==> src/rtl/adc_pkg.sv <==
// Shared definitions for the ADC averaging path: state encoding, default
// widths and the accumulator sizing helper. Optional feature macro used by
// the averager files: ADC_AVG_MINMAX_EN (per-block min/max outputs).
package adc_pkg;

  localparam int ADC_DATA_WIDTH   = 16;
  localparam int ADC_LOG2_AVG_MAX = 8;

  typedef enum logic {
    IDLE  = 1'b0,
    ACCUM = 1'b1
  } avg_state_t;

  // Sum of 2^log2_avg_max samples of data_width bits never exceeds this width.
  function automatic int acc_width(input int data_width, input int log2_avg_max);
    return data_width + log2_avg_max;
  endfunction

endpackage

==> src/rtl/adc_sample_averager_if.sv <==
// Sample-in / result-out bus of the averager. With ADC_AVG_MINMAX_EN defined
// the bus also carries the per-block min/max values.
interface adc_sample_averager_if
  import adc_pkg::*;
#(
  parameter int DATA_WIDTH = ADC_DATA_WIDTH
);

  logic [DATA_WIDTH-1:0] sample_i;
  logic                  sample_valid_i;
  logic [DATA_WIDTH-1:0] avg_data_o;
  logic                  avg_valid_o;
  logic                  avg_ready_i;
`ifdef ADC_AVG_MINMAX_EN
  logic [DATA_WIDTH-1:0] min_o;
  logic [DATA_WIDTH-1:0] max_o;
`endif

  // Averager side: consumes samples, produces results.
  modport master (
    input  sample_i,
    input  sample_valid_i,
    input  avg_ready_i,
    output avg_data_o,
    output avg_valid_o
`ifdef ADC_AVG_MINMAX_EN
    ,
    output min_o,
    output max_o
`endif
  );

  // Environment side: produces samples, consumes results.
  modport slave (
    output sample_i,
    output sample_valid_i,
    output avg_ready_i,
    input  avg_data_o,
    input  avg_valid_o
`ifdef ADC_AVG_MINMAX_EN
    ,
    input  min_o,
    input  max_o
`endif
  );

endinterface

==> src/rtl/adc_minmax_tracker.sv <==
// Running min/max of the samples in one block. The load output includes the
// sample presented in the same cycle, so the final sample of a block counts.
// Only instantiated when ADC_AVG_MINMAX_EN is defined.
module adc_minmax_tracker
  import adc_pkg::*;
#(
  parameter int DATA_WIDTH = ADC_DATA_WIDTH
) (
  input  logic                  clk_adc,
  input  logic                  rst,
  input  logic                  clear_i,
  input  logic                  update_i,
  input  logic                  load_i,
  input  logic [DATA_WIDTH-1:0] sample_i,
  output logic [DATA_WIDTH-1:0] min_o,
  output logic [DATA_WIDTH-1:0] max_o
);

  logic [DATA_WIDTH-1:0] run_min_q, run_max_q;
  logic [DATA_WIDTH-1:0] run_min_d, run_max_d;
  logic [DATA_WIDTH-1:0] min_q, max_q;

  // Fold the current sample into the running extremes.
  always_comb begin
    run_min_d = run_min_q;
    run_max_d = run_max_q;
    if (update_i) begin
      if (sample_i < run_min_q) run_min_d = sample_i;
      if (sample_i > run_max_q) run_max_d = sample_i;
    end
  end

  // Running trackers restart at min=all-ones / max=0 at each block start.
  always_ff @(posedge clk_adc or posedge rst) begin
    if (rst) begin
      run_min_q <= '1;
      run_max_q <= '0;
    end else if (clear_i) begin
      run_min_q <= '1;
      run_max_q <= '0;
    end else begin
      run_min_q <= run_min_d;
      run_max_q <= run_max_d;
    end
  end

  // Published values load alongside the averaged result.
  always_ff @(posedge clk_adc or posedge rst) begin
    if (rst) begin
      min_q <= '0;
      max_q <= '0;
    end else if (load_i) begin
      min_q <= run_min_d;
      max_q <= run_max_d;
    end
  end

  assign min_o = min_q;
  assign max_o = max_q;

endmodule

==> src/rtl/adc_sample_averager.sv <==
// Block averager: accumulates 2^N samples and presents the truncated mean on
// a valid/ready output register. Optional macro ADC_AVG_MINMAX_EN adds
// per-block min/max outputs on the bus.
module adc_sample_averager
  import adc_pkg::*;
#(
  parameter int DATA_WIDTH   = ADC_DATA_WIDTH,
  parameter int LOG2_AVG_MAX = ADC_LOG2_AVG_MAX
) (
  input  logic                  clk_adc,
  input  logic                  rst,
  input  logic                  enable_i,
  input  logic [3:0]            avg_log2_i,
  input  logic                  clear_i,
  output logic                  busy_o,
  output logic                  overrun_o,
  output logic [LOG2_AVG_MAX:0] sample_cnt_o,
  adc_sample_averager_if.master bus
);

  localparam int         AW    = acc_width(DATA_WIDTH, LOG2_AVG_MAX);
  localparam int         CW    = LOG2_AVG_MAX + 1;
  localparam logic [3:0] N_MAX = 4'(LOG2_AVG_MAX);

  avg_state_t            state_q, state_d;
  logic [3:0]            n_q, n_clip;
  logic [AW-1:0]         acc_q, acc_d, acc_sum;
  logic [CW-1:0]         cnt_q, cnt_d, cnt_inc, block_len;
  logic                  accum_run, sample_take, block_done, block_abort;
  logic [DATA_WIDTH-1:0] result;
  logic [DATA_WIDTH-1:0] avg_data_q;
  logic                  avg_valid_q, overrun_q;
  logic                  load_out, drop_out, consume;
  logic                  busy;

  assign n_clip      = (avg_log2_i > N_MAX) ? N_MAX : avg_log2_i;
  assign accum_run   = (state_q == ACCUM) && enable_i;
  assign block_abort = (state_q == ACCUM) && !enable_i;
  assign sample_take = accum_run && bus.sample_valid_i;
  assign cnt_inc     = cnt_q + CW'(1);
  assign block_len   = CW'(1) << n_q;
  assign block_done  = sample_take && (cnt_inc == block_len);
  assign acc_sum     = acc_q + AW'(bus.sample_i);
  assign result      = DATA_WIDTH'(acc_sum >> n_q);

  // A finished block either loads the output register or is dropped.
  assign consume  = avg_valid_q && bus.avg_ready_i;
  assign load_out = block_done && (!avg_valid_q || bus.avg_ready_i);
  assign drop_out = block_done && avg_valid_q && !bus.avg_ready_i;

  // State register.
  always_ff @(posedge clk_adc or posedge rst) begin
    if (rst) state_q <= IDLE;
    else     state_q <= state_d;
  end

  // Next state: enable level alone moves between IDLE and ACCUM.
  always_comb begin
    state_d = state_q;
    if (state_q == IDLE) begin
      if (enable_i) state_d = ACCUM;
    end else begin
      if (!enable_i) state_d = IDLE;
    end
  end

  // FSM outputs.
  always_comb begin
    busy = (state_q == ACCUM);
  end

  // Accumulator and count: cleared outside ACCUM, on abort and at block end.
  always_comb begin
    acc_d = acc_q;
    cnt_d = cnt_q;
    if (!accum_run || block_done) begin
      acc_d = '0;
      cnt_d = '0;
    end else if (sample_take) begin
      acc_d = acc_sum;
      cnt_d = cnt_inc;
    end
  end

  // Accumulator, count and block exponent registers.
  always_ff @(posedge clk_adc or posedge rst) begin
    if (rst) begin
      acc_q <= '0;
      cnt_q <= '0;
      n_q   <= '0;
    end else begin
      acc_q <= acc_d;
      cnt_q <= cnt_d;
      if (((state_q == IDLE) && enable_i) || block_done) n_q <= n_clip;
    end
  end

  // Output register: refill on empty or same-cycle consume, else hold.
  always_ff @(posedge clk_adc or posedge rst) begin
    if (rst) begin
      avg_data_q  <= '0;
      avg_valid_q <= 1'b0;
    end else if (load_out) begin
      avg_data_q  <= result;
      avg_valid_q <= 1'b1;
    end else if (consume) begin
      avg_valid_q <= 1'b0;
    end
  end

  // Sticky overrun; a new drop takes priority over clear.
  always_ff @(posedge clk_adc or posedge rst) begin
    if (rst)           overrun_q <= 1'b0;
    else if (drop_out) overrun_q <= 1'b1;
    else if (clear_i)  overrun_q <= 1'b0;
  end

`ifdef ADC_AVG_MINMAX_EN
  adc_minmax_tracker #(
    .DATA_WIDTH(DATA_WIDTH)
  ) u_minmax (
    .clk_adc (clk_adc),
    .rst     (rst),
    .clear_i (!accum_run || block_done || block_abort),
    .update_i(sample_take),
    .load_i  (load_out),
    .sample_i(bus.sample_i),
    .min_o   (bus.min_o),
    .max_o   (bus.max_o)
  );
`endif

  assign bus.avg_data_o  = avg_data_q;
  assign bus.avg_valid_o = avg_valid_q;
  assign busy_o          = busy;
  assign overrun_o       = overrun_q;
  assign sample_cnt_o    = cnt_q;

endmodule

==> src/flat_wrapper.sv <==
// flat-port wrapper written by rule: the top's interface ports become plain ports
module adc_sample_averager_flat import adc_pkg::*;
#(
  parameter int DATA_WIDTH   = ADC_DATA_WIDTH,
  parameter int LOG2_AVG_MAX = ADC_LOG2_AVG_MAX
)
  (clk_adc, rst, enable_i, avg_log2_i, clear_i, busy_o, overrun_o, sample_cnt_o, bus_sample_i, bus_sample_valid_i, bus_avg_ready_i, bus_avg_data_o, bus_avg_valid_o);
  adc_sample_averager_if #(.DATA_WIDTH(DATA_WIDTH)) bus_i ();
  input  logic clk_adc;
  input  logic rst;
  input  logic enable_i;
  input  logic [3:0] avg_log2_i;
  input  logic clear_i;
  output logic busy_o;
  output logic overrun_o;
  output logic [LOG2_AVG_MAX:0] sample_cnt_o;
  input wire logic [$bits(bus_i.sample_i)-1:0] bus_sample_i;
  input wire logic [$bits(bus_i.sample_valid_i)-1:0] bus_sample_valid_i;
  input wire logic [$bits(bus_i.avg_ready_i)-1:0] bus_avg_ready_i;
  output wire logic [$bits(bus_i.avg_data_o)-1:0] bus_avg_data_o;
  output wire logic [$bits(bus_i.avg_valid_o)-1:0] bus_avg_valid_o;
  assign bus_i.sample_i = bus_sample_i;
  assign bus_i.sample_valid_i = bus_sample_valid_i;
  assign bus_i.avg_ready_i = bus_avg_ready_i;
  assign bus_avg_data_o = bus_i.avg_data_o;
  assign bus_avg_valid_o = bus_i.avg_valid_o;
  adc_sample_averager #(.DATA_WIDTH(DATA_WIDTH), .LOG2_AVG_MAX(LOG2_AVG_MAX)) u_core (.clk_adc(clk_adc), .rst(rst), .enable_i(enable_i), .avg_log2_i(avg_log2_i), .clear_i(clear_i), .busy_o(busy_o), .overrun_o(overrun_o), .sample_cnt_o(sample_cnt_o), .bus(bus_i));
endmodule
==> config.mk <==
export PLATFORM = asap7
export DESIGN_NAME = adc_sample_averager_flat
export DESIGN_NICKNAME = d
export VERILOG_FILES = /design/src/rtl/adc_pkg.sv /design/src/rtl/adc_sample_averager_if.sv /design/src/rtl/adc_minmax_tracker.sv /design/src/rtl/adc_sample_averager.sv /design/src/flat_wrapper.sv
export SDC_FILE = /design/constraint.sdc
export NUM_CORES = 1
export LEC_CHECK = 0
export BUFFER_PORTS_ARGS = -buffer_cell BUFx2_ASAP7_75t_R
export CORE_MARGIN = 0.75
export CORE_UTILIZATION = 55
export CORNER = BC
export DETAILED_ROUTE_END_ITERATION = 7
export GPL_ROUTABILITY_DRIVEN = 0
export PLACE_DENSITY = 0.79
export REMOVE_ABC_BUFFERS = 1
export SLEW_MARGIN = 10
export SYNTH_ARGS = -nofsm -noshare
export SYNTH_HDL_FRONTEND = slang
export SYNTH_SLANG_ARGS = --single-unit
==> constraint.sdc <==
# times in ps, capacitances in fF
create_clock -name clk_adc -period 369 [get_ports clk_adc]
set_clock_uncertainty 10 [all_clocks]
set_input_delay 55.35 -clock clk_adc [delete_from_list [all_inputs] [get_ports clk_adc]]
set_output_delay 55.35 -clock clk_adc [all_outputs]
set_load 0.5 [all_outputs]
* Word-level counts from Yosys, hierarchy flattened *
Cells that the tools add are included.

cells by class
  $add $sub $neg = 2
  $mul = 0
  divide/modulo/power cells = 0
  $lt $le $gt $ge = 1
  eq/ne operators = 1
  shifts and indexed selects = 2
  mux-type cells = 10
  bitwise operators = 1
  reductions and logical operators = 17

operators by type and width
  operator             count
  $mux 24              2
  $add 24x16->24       1
  $shr 24x4->16        1
  $mux 9               2
  $add 9x1->9 const B  1
  $eq 9x9->1           1
  $shl 1x4->9 const A  1
  $logic_and 1x1->1    8
  $reduce_bool 2->1    3
  $mux 1               5
  $gt 4x4->1 const B   1
  $mux 4               1
  $logic_not 1->1      3
  $logic_or 1x1->1     3
  $not 1->1            1

storage, ports and cells
  register bits after elaboration = 56
  bits in latches = 0
  bits in writable memories = 0
  memory bits (read-only) = 0
  output and inout port bits = 28
  word-level logic and storage cells = 41
  memories kept = 0

* Depth between registers and ports, before layout *
Gate-level depths: netlist of run 1.

  depth in word-level cells = 6
  mapped depth = 14
  depth with buffers taken out = 13

* Worst setup path after synthesis of run 1 *
No wires, ideal clock.

  path type = register to register
  start = reg u_core.acc_q[0]
  end = reg u_core.avg_data_q[11] (netlist: u_core.bus.avg_data_o[11])
  setup time = 14.7 ps
  arrival time = 340.6 ps
  data required time = 344.3 ps
  slack = 3.6 ps
  stages on the path, launching flop included = 15
  buffers on the path = 1
  period minus slack after synthesis = 365.4 ps
  path through = DFFASRHQNx1 INVx1 AND2x2 FAx1 INVx1 AO221x1 AND5x2 AO21x1 BUFx6f AOI211x1 OA211x2 NOR3x1 AO211x2 AND3x1 OA31x2

on the way
  longest elaborated chain between the ends = 2

RTL lines
  item                    RTL line                    source
  from (decl)             adc_sample_averager.sv:27   logic [AW-1:0] acc_q, acc_d, acc_sum;
  from (signal assigned)  adc_sample_averager.sv:88   acc_q <= '0;
  from (signal assigned)  adc_sample_averager.sv:92   acc_q <= acc_d;
  $add 24x16->24          adc_sample_averager.sv:43   assign acc_sum = acc_q + AW'(bus.sample_i);
  $shr 24x4->16           adc_sample_averager.sv:44   assign result = DATA_WIDTH'(acc_sum >> n_q);
  to (signal assigned)    adc_sample_averager.sv:104  avg_data_q <= result;
  to (decl)               adc_sample_averager.sv:31   logic [DATA_WIDTH-1:0] avg_data_q;

Every way passes these cells.
A chain may end at the register's enable or synchronous reset.

* Worst setup path in the final report of run 1 *
  start = reg u_core.acc_q[0]
  end = reg u_core.avg_data_q[2] (netlist: u_core.bus.avg_data_o[2])

Same word-level chain as after synthesis.

==> results of run 1 <==
## layer usage
layer	up-vias	GRT usage [%]
M6	0	0
M5	0	2.11
M2	4000	29.4
M7	-	0
M1	2665	-
M4	40	2.47
M3	608	27.4
## power breakdown
group	switching (mW)	leakage [nW]	total, mW	internal (mW)
sequential	0.0295	6.00	0.258	0.229
clock	0.0810	0.663	0.130	0.0490
combinational	0.267	50.2	0.527	0.260
total	0.378	56.8	0.916	0.537
## worst min-delay path by stage
stage,from,end
finish,enable_i,u_core.busy_o
global route,enable_i,u_core.busy_o
CTS,enable_i,u_core.busy_o
detailed placement,u_core.bus.avg_data_o[15],u_core.bus.avg_data_o[15]
global placement,u_core.overrun_o,u_core.overrun_o
floorplan,u_core.overrun_o,u_core.overrun_o
## repair_timing
action,in CTS,in global routing
hold buffers,2,0
resized for setup,0,1
endpoints found under the setup margin,0,2
setup buffers,0,0
endpoints found under the hold margin,2,0
## layout make-up
| cell class | count | share of cell area [%] |
|---|---|---|
| tie | 56 | 2.51 |
| tap | 92 | 2.75 |
| multi-input combinational | 525 | 62.2 |
| sequential | 56 | 21.8 |
| inverter | 67 | 3.07 |
| clock buffer | 6 | 0.704 |
| clock inverter | 2 | 0.180 |
| timing repair buffer | 83 | 6.75 |
## cells in the final DEF (no fill, tap or decap), types with 26 or more instances in the layout
| cell type | instances |
|---|---|
| OR2x2 | 37 |
| AND2x2 | 47 |
| OA21x2 | 30 |
| AND3x1 | 40 |
| AO21x1 | 45 |
| XNOR2x2 | 35 |
| NAND2x1 | 27 |
| BUFx2 | 55 |
| INVx1 | 63 |
| TIEHIx1 | 56 |
| DFFASRHQNx1 | 56 |
| BUFx3 | 26 |
| OR3x1 | 29 |
## critical path, delay by kind of cell (launching register included)
kind	cells	cell delay [ps]
flops	1	46
buf+inv	3	42
compound gates	5	112
fa+ha+maj	1	16
simple gates	5	111
## sequential cells by signal, summed over array words and instances (netlist names)
register                cells
u_core.n_q                  4
u_core.bus.avg_data_o      16
u_core.busy_o               1
u_core.overrun_o            1
u_core.acc_q               24
u_core.sample_cnt_o         9
u_core.bus.avg_valid_o      1
## cell families after synthesis
logic type	synth area share (%)
flip-flops	24.0
buffers and inverters	7.45
adder cells (fa/ha/maj)	0.527
XOR/XNOR	7.47
other	0.0494
AO/OA/AOI/OAI	34.5
AND/OR/NAND/NOR	26.0
==> results.cfg, run 1 <==
[logic_synthesis]
synth.area.top_cells = DFFASRHQNx1 24%, XNOR2x2 6.3%, AND2x2 4.6%
synth_top_area_share_pct = 24.0
netlist_instances = 688
synth_top_flop_cell = DFFASRHQNx1
async_reset_ff_share_pct = 100
synth_most_common_cell = INVx1
yosysTopAreaCell = DFFASRHQNx1
seq_area_frac_synth_pct = 24.0
syn-mean-instance-area_sq_um = 0.129
synth.distinct_cells = 54
ys_warn_count = 1
netlist_area_sq_um = 88.5
yosys_register_bits = 56
synth_common_cells = 63 x INVx1, 56 x DFFASRHQNx1, 47 x AND2x2

[worst_setup_path]
slowest_stage = DFFASRHQNx1
worstPathCellList = INVx1, AND2x2, FAx1, INVx1, AO221x1, AND5x2, AO21x2, BUFx3, NOR2x1, OR4x1, AO222x2, OR3x1, AO21x1, AOI22x1
worstReg2RegStart = u_core.acc_q[0]
cp_data_required_time_ps = 392
worstPathMaxFanout = 5
crit_start = u_core.acc_q[0]
critPathCaptureType = flop
ff2ff_path_depth = 14
ff2ff_setup_slack_ps = 14
startpoint_type = flop
crit_path_end = u_core.bus.avg_data_o[2]
cpMostUsedCell = INVx1
max_stage_delay_ps = 47
cp_data_arrival_time_ps = 378
crit_type = reg -> reg
worstReg2RegEnd = u_core.bus.avg_data_o[2]

[route]
drt_iter0_drc = 184
wl_m3_microns = 1070
highest_layer = M5
wl_m4_microns = 244
num_vias = 7313
vias_per_cell = 8.24
routedWlPerCell_microns = 2.32
wl_m2_microns = 711
drc = 0
postRouteAntennaNets = 0
drt_first_pass_iters = 4
wl_microns = 2060

[clock_network]
clk_pin_slew_ps = 24
clockRootBuffer = BUFx4
cts_tree = done
cts_buffers = 5
cts.sinks = 56
cts_htree_levels = 2
cts_max_path_buffers = 2
clk_latency_ps = 49

[pwr]
total_leakage_power_nw = 56.8
power.density_nw_per_um2 = 9400
ir_worst_vdd_uv = 3720
p_total_mw = 0.916

[timing]
grt_setup_unrepaired = false
relSlewSlack_pct = 58.4
setup_viol = 0
hold_slack_ps = 8.44
fmax_mhz = 2820
period_share_pct = 96.1
finalMaxSlewViolations = 0
setup_ws_ps = 14.3
fin_crit_ps = 355
hold_viol_final = 0
tightestPinTransition_ps = 133
final.setup.tns_ps = 0

[layout]
instances_no_fill = 887
num-fill-cells = 804
drive_gt1_share_pct = 39.9
synthToLayoutAreaGrowth_pct = 10.1
final_area_sq_um = 97.4
fin_util_pct = 62.1
final_nets = 821
multi_input_area_sq_um = 60.6
ff_latch_area_sq_um = 21.2
diodes = 0

[floorplanning]
start_util_pct = 56.4
die_x_microns = 14.2
core_area_sq_um = 157
row_count = 46
die_area_sq_um = 201
boundaryPins = 54
die_y_microns = 14.2

[place]
dp_slack_ps = 2.06
numPortBuffers = 53
hpwl_microns = 1610
placed_area_sq_um = 96.4
dp_cells = 877

[grt]
grt_max_degree = 57
overflow = 0
grt_first_pass_wirelength_microns = 3250
track_usage_pct = 12.7
grt_pass1_vias = 6517

[outcome]
status = completed

[flow_run]
cap_violations = 0

[hold_path]
holdPathStages = 2
hp-class = in -> reg
No activity file was read; power rests on OpenSTA's default activity.
==> run 2, diff against run 1 <==
- PLACE_DENSITY: 0.79 -> 0.76
- clock period: 369 -> 410 ps (I/O delays scaled with it)
==> results.cfg, run 2 (synthesis results as in run 1) <==
[worst_setup_path]
max_stage_delay_ps = 59
cp_data_arrival_time_ps = 412
worstReg2RegStart = u_core.sample_cnt_o[1]
worstPathCellList = OR5x1, OR4x2, AND4x1, OR4x1, OA211x2, NAND2x2, NAND2x2, OR4x1, OAI21x1
slowest_stage = DFFASRHQNx1
worstReg2RegEnd = u_core.acc_q[18]
startpoint_type = flop
critPathCaptureType = flop
cp_data_required_time_ps = 433
worstPathMaxFanout = 25
crit_start = u_core.sample_cnt_o[1]
crit_type = reg -> reg
crit_path_end = u_core.acc_q[18]
ff2ff_path_depth = 9
ff2ff_setup_slack_ps = 21

[route]
wl_microns = 2010
wl_m3_microns = 1030
drc = 0
drt_first_pass_iters = 4
routedWlPerCell_microns = 2.30
vias_per_cell = 8.12
num_vias = 7091
wl_m4_microns = 228
wl_m2_microns = 713
highest_layer = M5
postRouteAntennaNets = 0
drt_iter0_drc = 116

[place]
hpwl_microns = 1530
dp_slack_ps = 27.8
numPortBuffers = 53

[timing]
grt_setup_unrepaired = false
tightestPinTransition_ps = 134
period_share_pct = 94.9
fmax_mhz = 2570
fin_crit_ps = 389
final.setup.tns_ps = 0
finalMaxSlewViolations = 0
relSlewSlack_pct = 58.0
setup_ws_ps = 20.9
hold_viol_final = 0
setup_viol = 0

[clock_network]
clk_pin_slew_ps = 30
cts_setup_buffers = 0
cts_max_path_buffers = 2
cts_htree_levels = 2
cts_tree = done
cts_buffers = 5
cts.sinks = 56
clk_latency_ps = 49
clockRootBuffer = BUFx4

[layout]
largest_register_ffs = 24
final_nets = 807
regMostFlops = u_core.acc_q
num-fill-cells = 822
drive_gt1_share_pct = 38.7
layout_common_cells = 63 x INVx1, 56 x DFFASRHQNx1, 56 x TIEHIx1
mostFrequentLayoutCell = INVx1
synthToLayoutAreaGrowth_pct = 8.83
diodes = 0

[floorplanning]
die_y_microns = 14.2
core_area_sq_um = 157
die_x_microns = 14.2
die_area_sq_um = 201
row_count = 46
boundaryPins = 54
start_util_pct = 56.4

[pwr]
total_leakage_power_nw = 55.4
ir_worst_vdd_uv = 2860
power.density_nw_per_um2 = 8600

[outcome]
status = completed

[hold_path]
hp-class = in -> reg

[grt]
grt_pass1_vias = 6353
track_usage_pct = 12.4
grt_first_pass_wirelength_microns = 3160
grt_max_degree = 57
overflow = 0

[flow_run]
cap_violations = 0
==> run 2: worst min path at each step <==
stage,startpoint,endpoint,slack (ps),cells past startpoint
2_1_floorplan,u_core.overrun_o,u_core.overrun_o,27,1
5_1_grt,clear_i,u_core.overrun_o,2,2
3_5_place_dp,u_core.bus.avg_data_o[15],u_core.bus.avg_data_o[15],29,1
4_1_cts,enable_i,u_core.busy_o,2,1
6_report,clear_i,u_core.overrun_o,3,2
3_3_place_gp,u_core.overrun_o,u_core.overrun_o,28,1
==> run 2: power by group <==
group / internal, mW / leakage (nW) / total (mW) / switching (mW)
sequential: 0.206 / 6.00 / 0.237 / 0.0306
combinational: 0.229 / 48.6 / 0.460 / 0.232
clock: 0.0592 / 0.843 / 0.132 / 0.0726
==> run 2: repair_timing <==
action | 4_1_cts | 5_1_grt
hold buffers | 0 | 1
resized for setup | 0 | 0
hold endpoints to repair | 0 | 1
==> run 2: worst max-delay path: cells and delay by family (launching register included) <==
family	cells	cell delay, ps
simple gates	7	255
compound gates	2	40
flops	1	59
==> run 2: area by class of cell <==
class,count,area [sq um],area share (%)
multi-input cells,525,60.6,62.9
flip-flops and latches,56,21.2,22.1
repair buffers,69,5.31,5.51
inverters,67,2.99,3.10
well taps,92,2.68,2.79
tie cells,56,2.45,2.54
clock buffers,7,0.919,0.954
clock inverters,1,0.102,0.106
==> run 2: metal layers <==
metal / track usage [%] / up-vias
M3: 26.1 / 493
M6: 0 / 0
M5: 2.28 / 0
M4: 2.67 / 47
M7: 0 / -
M1: - / 2639
M2: 28.9 / 3912
==> run 2: per-stage QoR <==
stage / area [sq um] / utilization (%) / cells / hold slack [ps] / power, mW
2_1_floorplan: 87.3 / - / 704 / 27.0 / 0.606
3_3_place_gp: 95.2 / 60.6 / 864 / 28.3 / 0.694
3_5_place_dp: 95.2 / 60.6 / 864 / 29.2 / 0.699
4_1_cts: 96.2 / 61.3 / 872 / 1.63 / 0.828
5_1_grt: 96.3 / 61.3 / 873 / 1.96 / 0.857
6_report: 96.3 / 61.3 / 873 / 3.18 / 0.828
==> run 3, diff against run 2 <==
- ABC_AREA: not set -> 1
==> results.cfg, run 3 <==
[outcome]
status = completed

[pwr]
pwr-share-seq_pct = 24.7
power.density_nw_per_um2 = 8860
p_int_mw = 0.490
clockPowerShare_pct = 12.9
power_switching_share_pct = 49.5
switchingPower_mw = 0.481
ir_worst_vdd_uv = 3520
p_comb_share_pct = 62.3
total_leakage_power_nw = 60.3

[logic_synthesis]
yosysTopAreaCell = DFFASRHQNx1
async_reset_ff_share_pct = 100
synth.area.top_cells = DFFASRHQNx1 21%, AOI21x1 13%, OAI21x1 11%
yosys_register_bits = 56
synth_top_area_share_pct = 20.9
synth_most_common_cell = INVx1
synth_common_cells = 127 x INVx1, 109 x AOI21x1, 102 x NOR2x1
netlist_instances = 850
netlist_area_sq_um = 102
synth_top_flop_cell = DFFASRHQNx1
syn-mean-instance-area_sq_um = 0.120
seq_area_frac_synth_pct = 20.9
synth.distinct_cells = 42
ys_warn_count = 1

[floorplanning]
row_count = 50
boundaryPins = 54
die_area_sq_um = 228
core_area_sq_um = 183
start_util_pct = 55.5
die_x_microns = 15.1
die_y_microns = 15.1

[layout]
largest_register_ffs = 24
fin_util_pct = 59.9
drive_gt1_share_pct = 20.4
mostFrequentLayoutCell = INVx1
num-fill-cells = 1050
regMostFlops = u_core.acc_q
final_nets = 972
synthToLayoutAreaGrowth_pct = 7.92
instances_no_fill = 1046
multi_input_area_sq_um = 70.6
final_area_sq_um = 110
diodes = 0
ff_latch_area_sq_um = 21.2
layout_common_cells = 126 x INVx1, 109 x AOI21x1, 102 x NOR2x1

[worst_setup_path]
worstPathMaxFanout = 21
critPathCaptureType = flop
cp_data_required_time_ps = 436
crit_type = reg -> reg
slowest_stage = DFFASRHQNx1
startpoint_type = flop
worstPathCellList = INVx1, BUFx3, NOR2x1, AND2x2, INVx1, AND3x1, NOR3x1, NAND3x2, NOR3x2, INVx1, NOR3x1, AOI21x1
cpMostUsedCell = INVx1
critPathTopFamily = simple AND/OR/NAND/NOR gates
worst-path-buf-inv = 4
max_stage_delay_ps = 46
cp_data_arrival_time_ps = 367

[timing]
setup_viol = 0
relSlewSlack_pct = 67.5
setup_ws_ps = 69.1
hold_slack_ps = 2.75
finalMaxSlewViolations = 0
period_share_pct = 83.2
fin_crit_ps = 341
hold_viol_final = 0
fmax_mhz = 2930
grt_setup_unrepaired = false
tightestPinTransition_ps = 104

[route]
drc = 0
drt_iter0_drc = 131
routedWlPerCell_microns = 1.88
num_vias = 7276
wl_microns = 1970
drt_first_pass_iters = 4
vias_per_cell = 6.96
postRouteAntennaNets = 0

[grt]
track_usage_pct = 11.0
grt_first_pass_wirelength_microns = 3230
grt_max_degree = 42
grt_pass1_vias = 6652
overflow = 0

[clock_network]
cts.sinks = 56
cts_setup_buffers = 0
clk_latency_ps = 48
cts_htree_levels = 2
cts_hold_buf = 0
cts_tree = done
cts_max_path_buffers = 2
clk_pin_slew_ps = 25
cts_resized = 0
cts_buffers = 5
clockRootBuffer = BUFx4

[place]
dp_slack_ps = 62.4
numPortBuffers = 53
placed_area_sq_um = 108
hpwl_microns = 1630
dp_cells = 1038

[hold_path]
hp-class = in -> reg

[flow_run]
cap_violations = 0
run 3: logic make-up (layout without fill, tap and decap cells):
group | after synthesis | in the layout | share of synthesized area (%)
buffers and inverters | 170 | 211 | 9.53
adders and majority gates | 1 | 1 | 0.201
AOI/OAI and AO/OA | 286 | 286 | 33.0
other | 1 | 56 | 0.0431
xor gates and xnor gates | 46 | 46 | 7.32
and+or+nand+nor | 290 | 290 | 29.0
DFF | 56 | 56 | 20.9
run 3: worst paths after layout:
check / startpoint / end / slack [ps] / cells after the start
min reg2reg: u_core.sample_cnt_o[6] / u_core.sample_cnt_o[6] / 30 / 1
max: u_core.n_q[3] / u_core.bus.avg_data_o[9] / 69 / 12
min: enable_i / u_core.busy_o / 3 / 1
min in group asynchronous: rst / u_core.sample_cnt_o[4] / 22 / 2
max in group asynchronous: rst / u_core.acc_q[17] / 279 / 3
max reg2reg: u_core.n_q[3] / u_core.bus.avg_data_o[9] / 69 / 12
run 3: power groups by stage:
stage | logic, mW | clock network (mW) | registers [mW]
global route | 0.635 | 0.132 | 0.243
global placement | 0.602 | 0 | 0.245
floorplan | 0.490 | 0 | 0.262
detailed placement | 0.605 | 0 | 0.246
CTS | 0.607 | 0.128 | 0.240
finish | 0.605 | 0.125 | 0.240
run 3: cell type report:
| class | instances | area share [%] |
|---|---|---|
| tie cells | 56 | 2.23 |
| repair buffers | 66 | 4.61 |
| inverters | 137 | 5.65 |
| flip-flops and latches | 56 | 19.4 |
| multi-input cells | 623 | 64.4 |
| clock inverters | 2 | 0.372 |
| well taps | 100 | 2.66 |
| clock buffers | 6 | 0.678 |
run 3: metrics by stage:
step	TNS, ps	power, mW
floorplan	-1869	0.752
global placement	0	0.847
detailed placement	0	0.851
CTS	0	0.975
global route	0	1.01
finish	0	0.971
run 3: metal layers:
metal	up-vias	track usage, %	routed length [microns]
M6	0	0	0
M2	3977	27.2	793
M4	46	2.08	161
M7	-	0	0
M3	372	22.3	985
M5	0	1.60	31
M1	2881	-	-
run 3: worst register-to-register path, delay by kind of cell, from the launching register on:
kind	cells	stage delay, ps
buffers and inverters	4	84
DFF	1	46
and+or+nand+nor	7	180
AOI/OAI and AO/OA	1	10
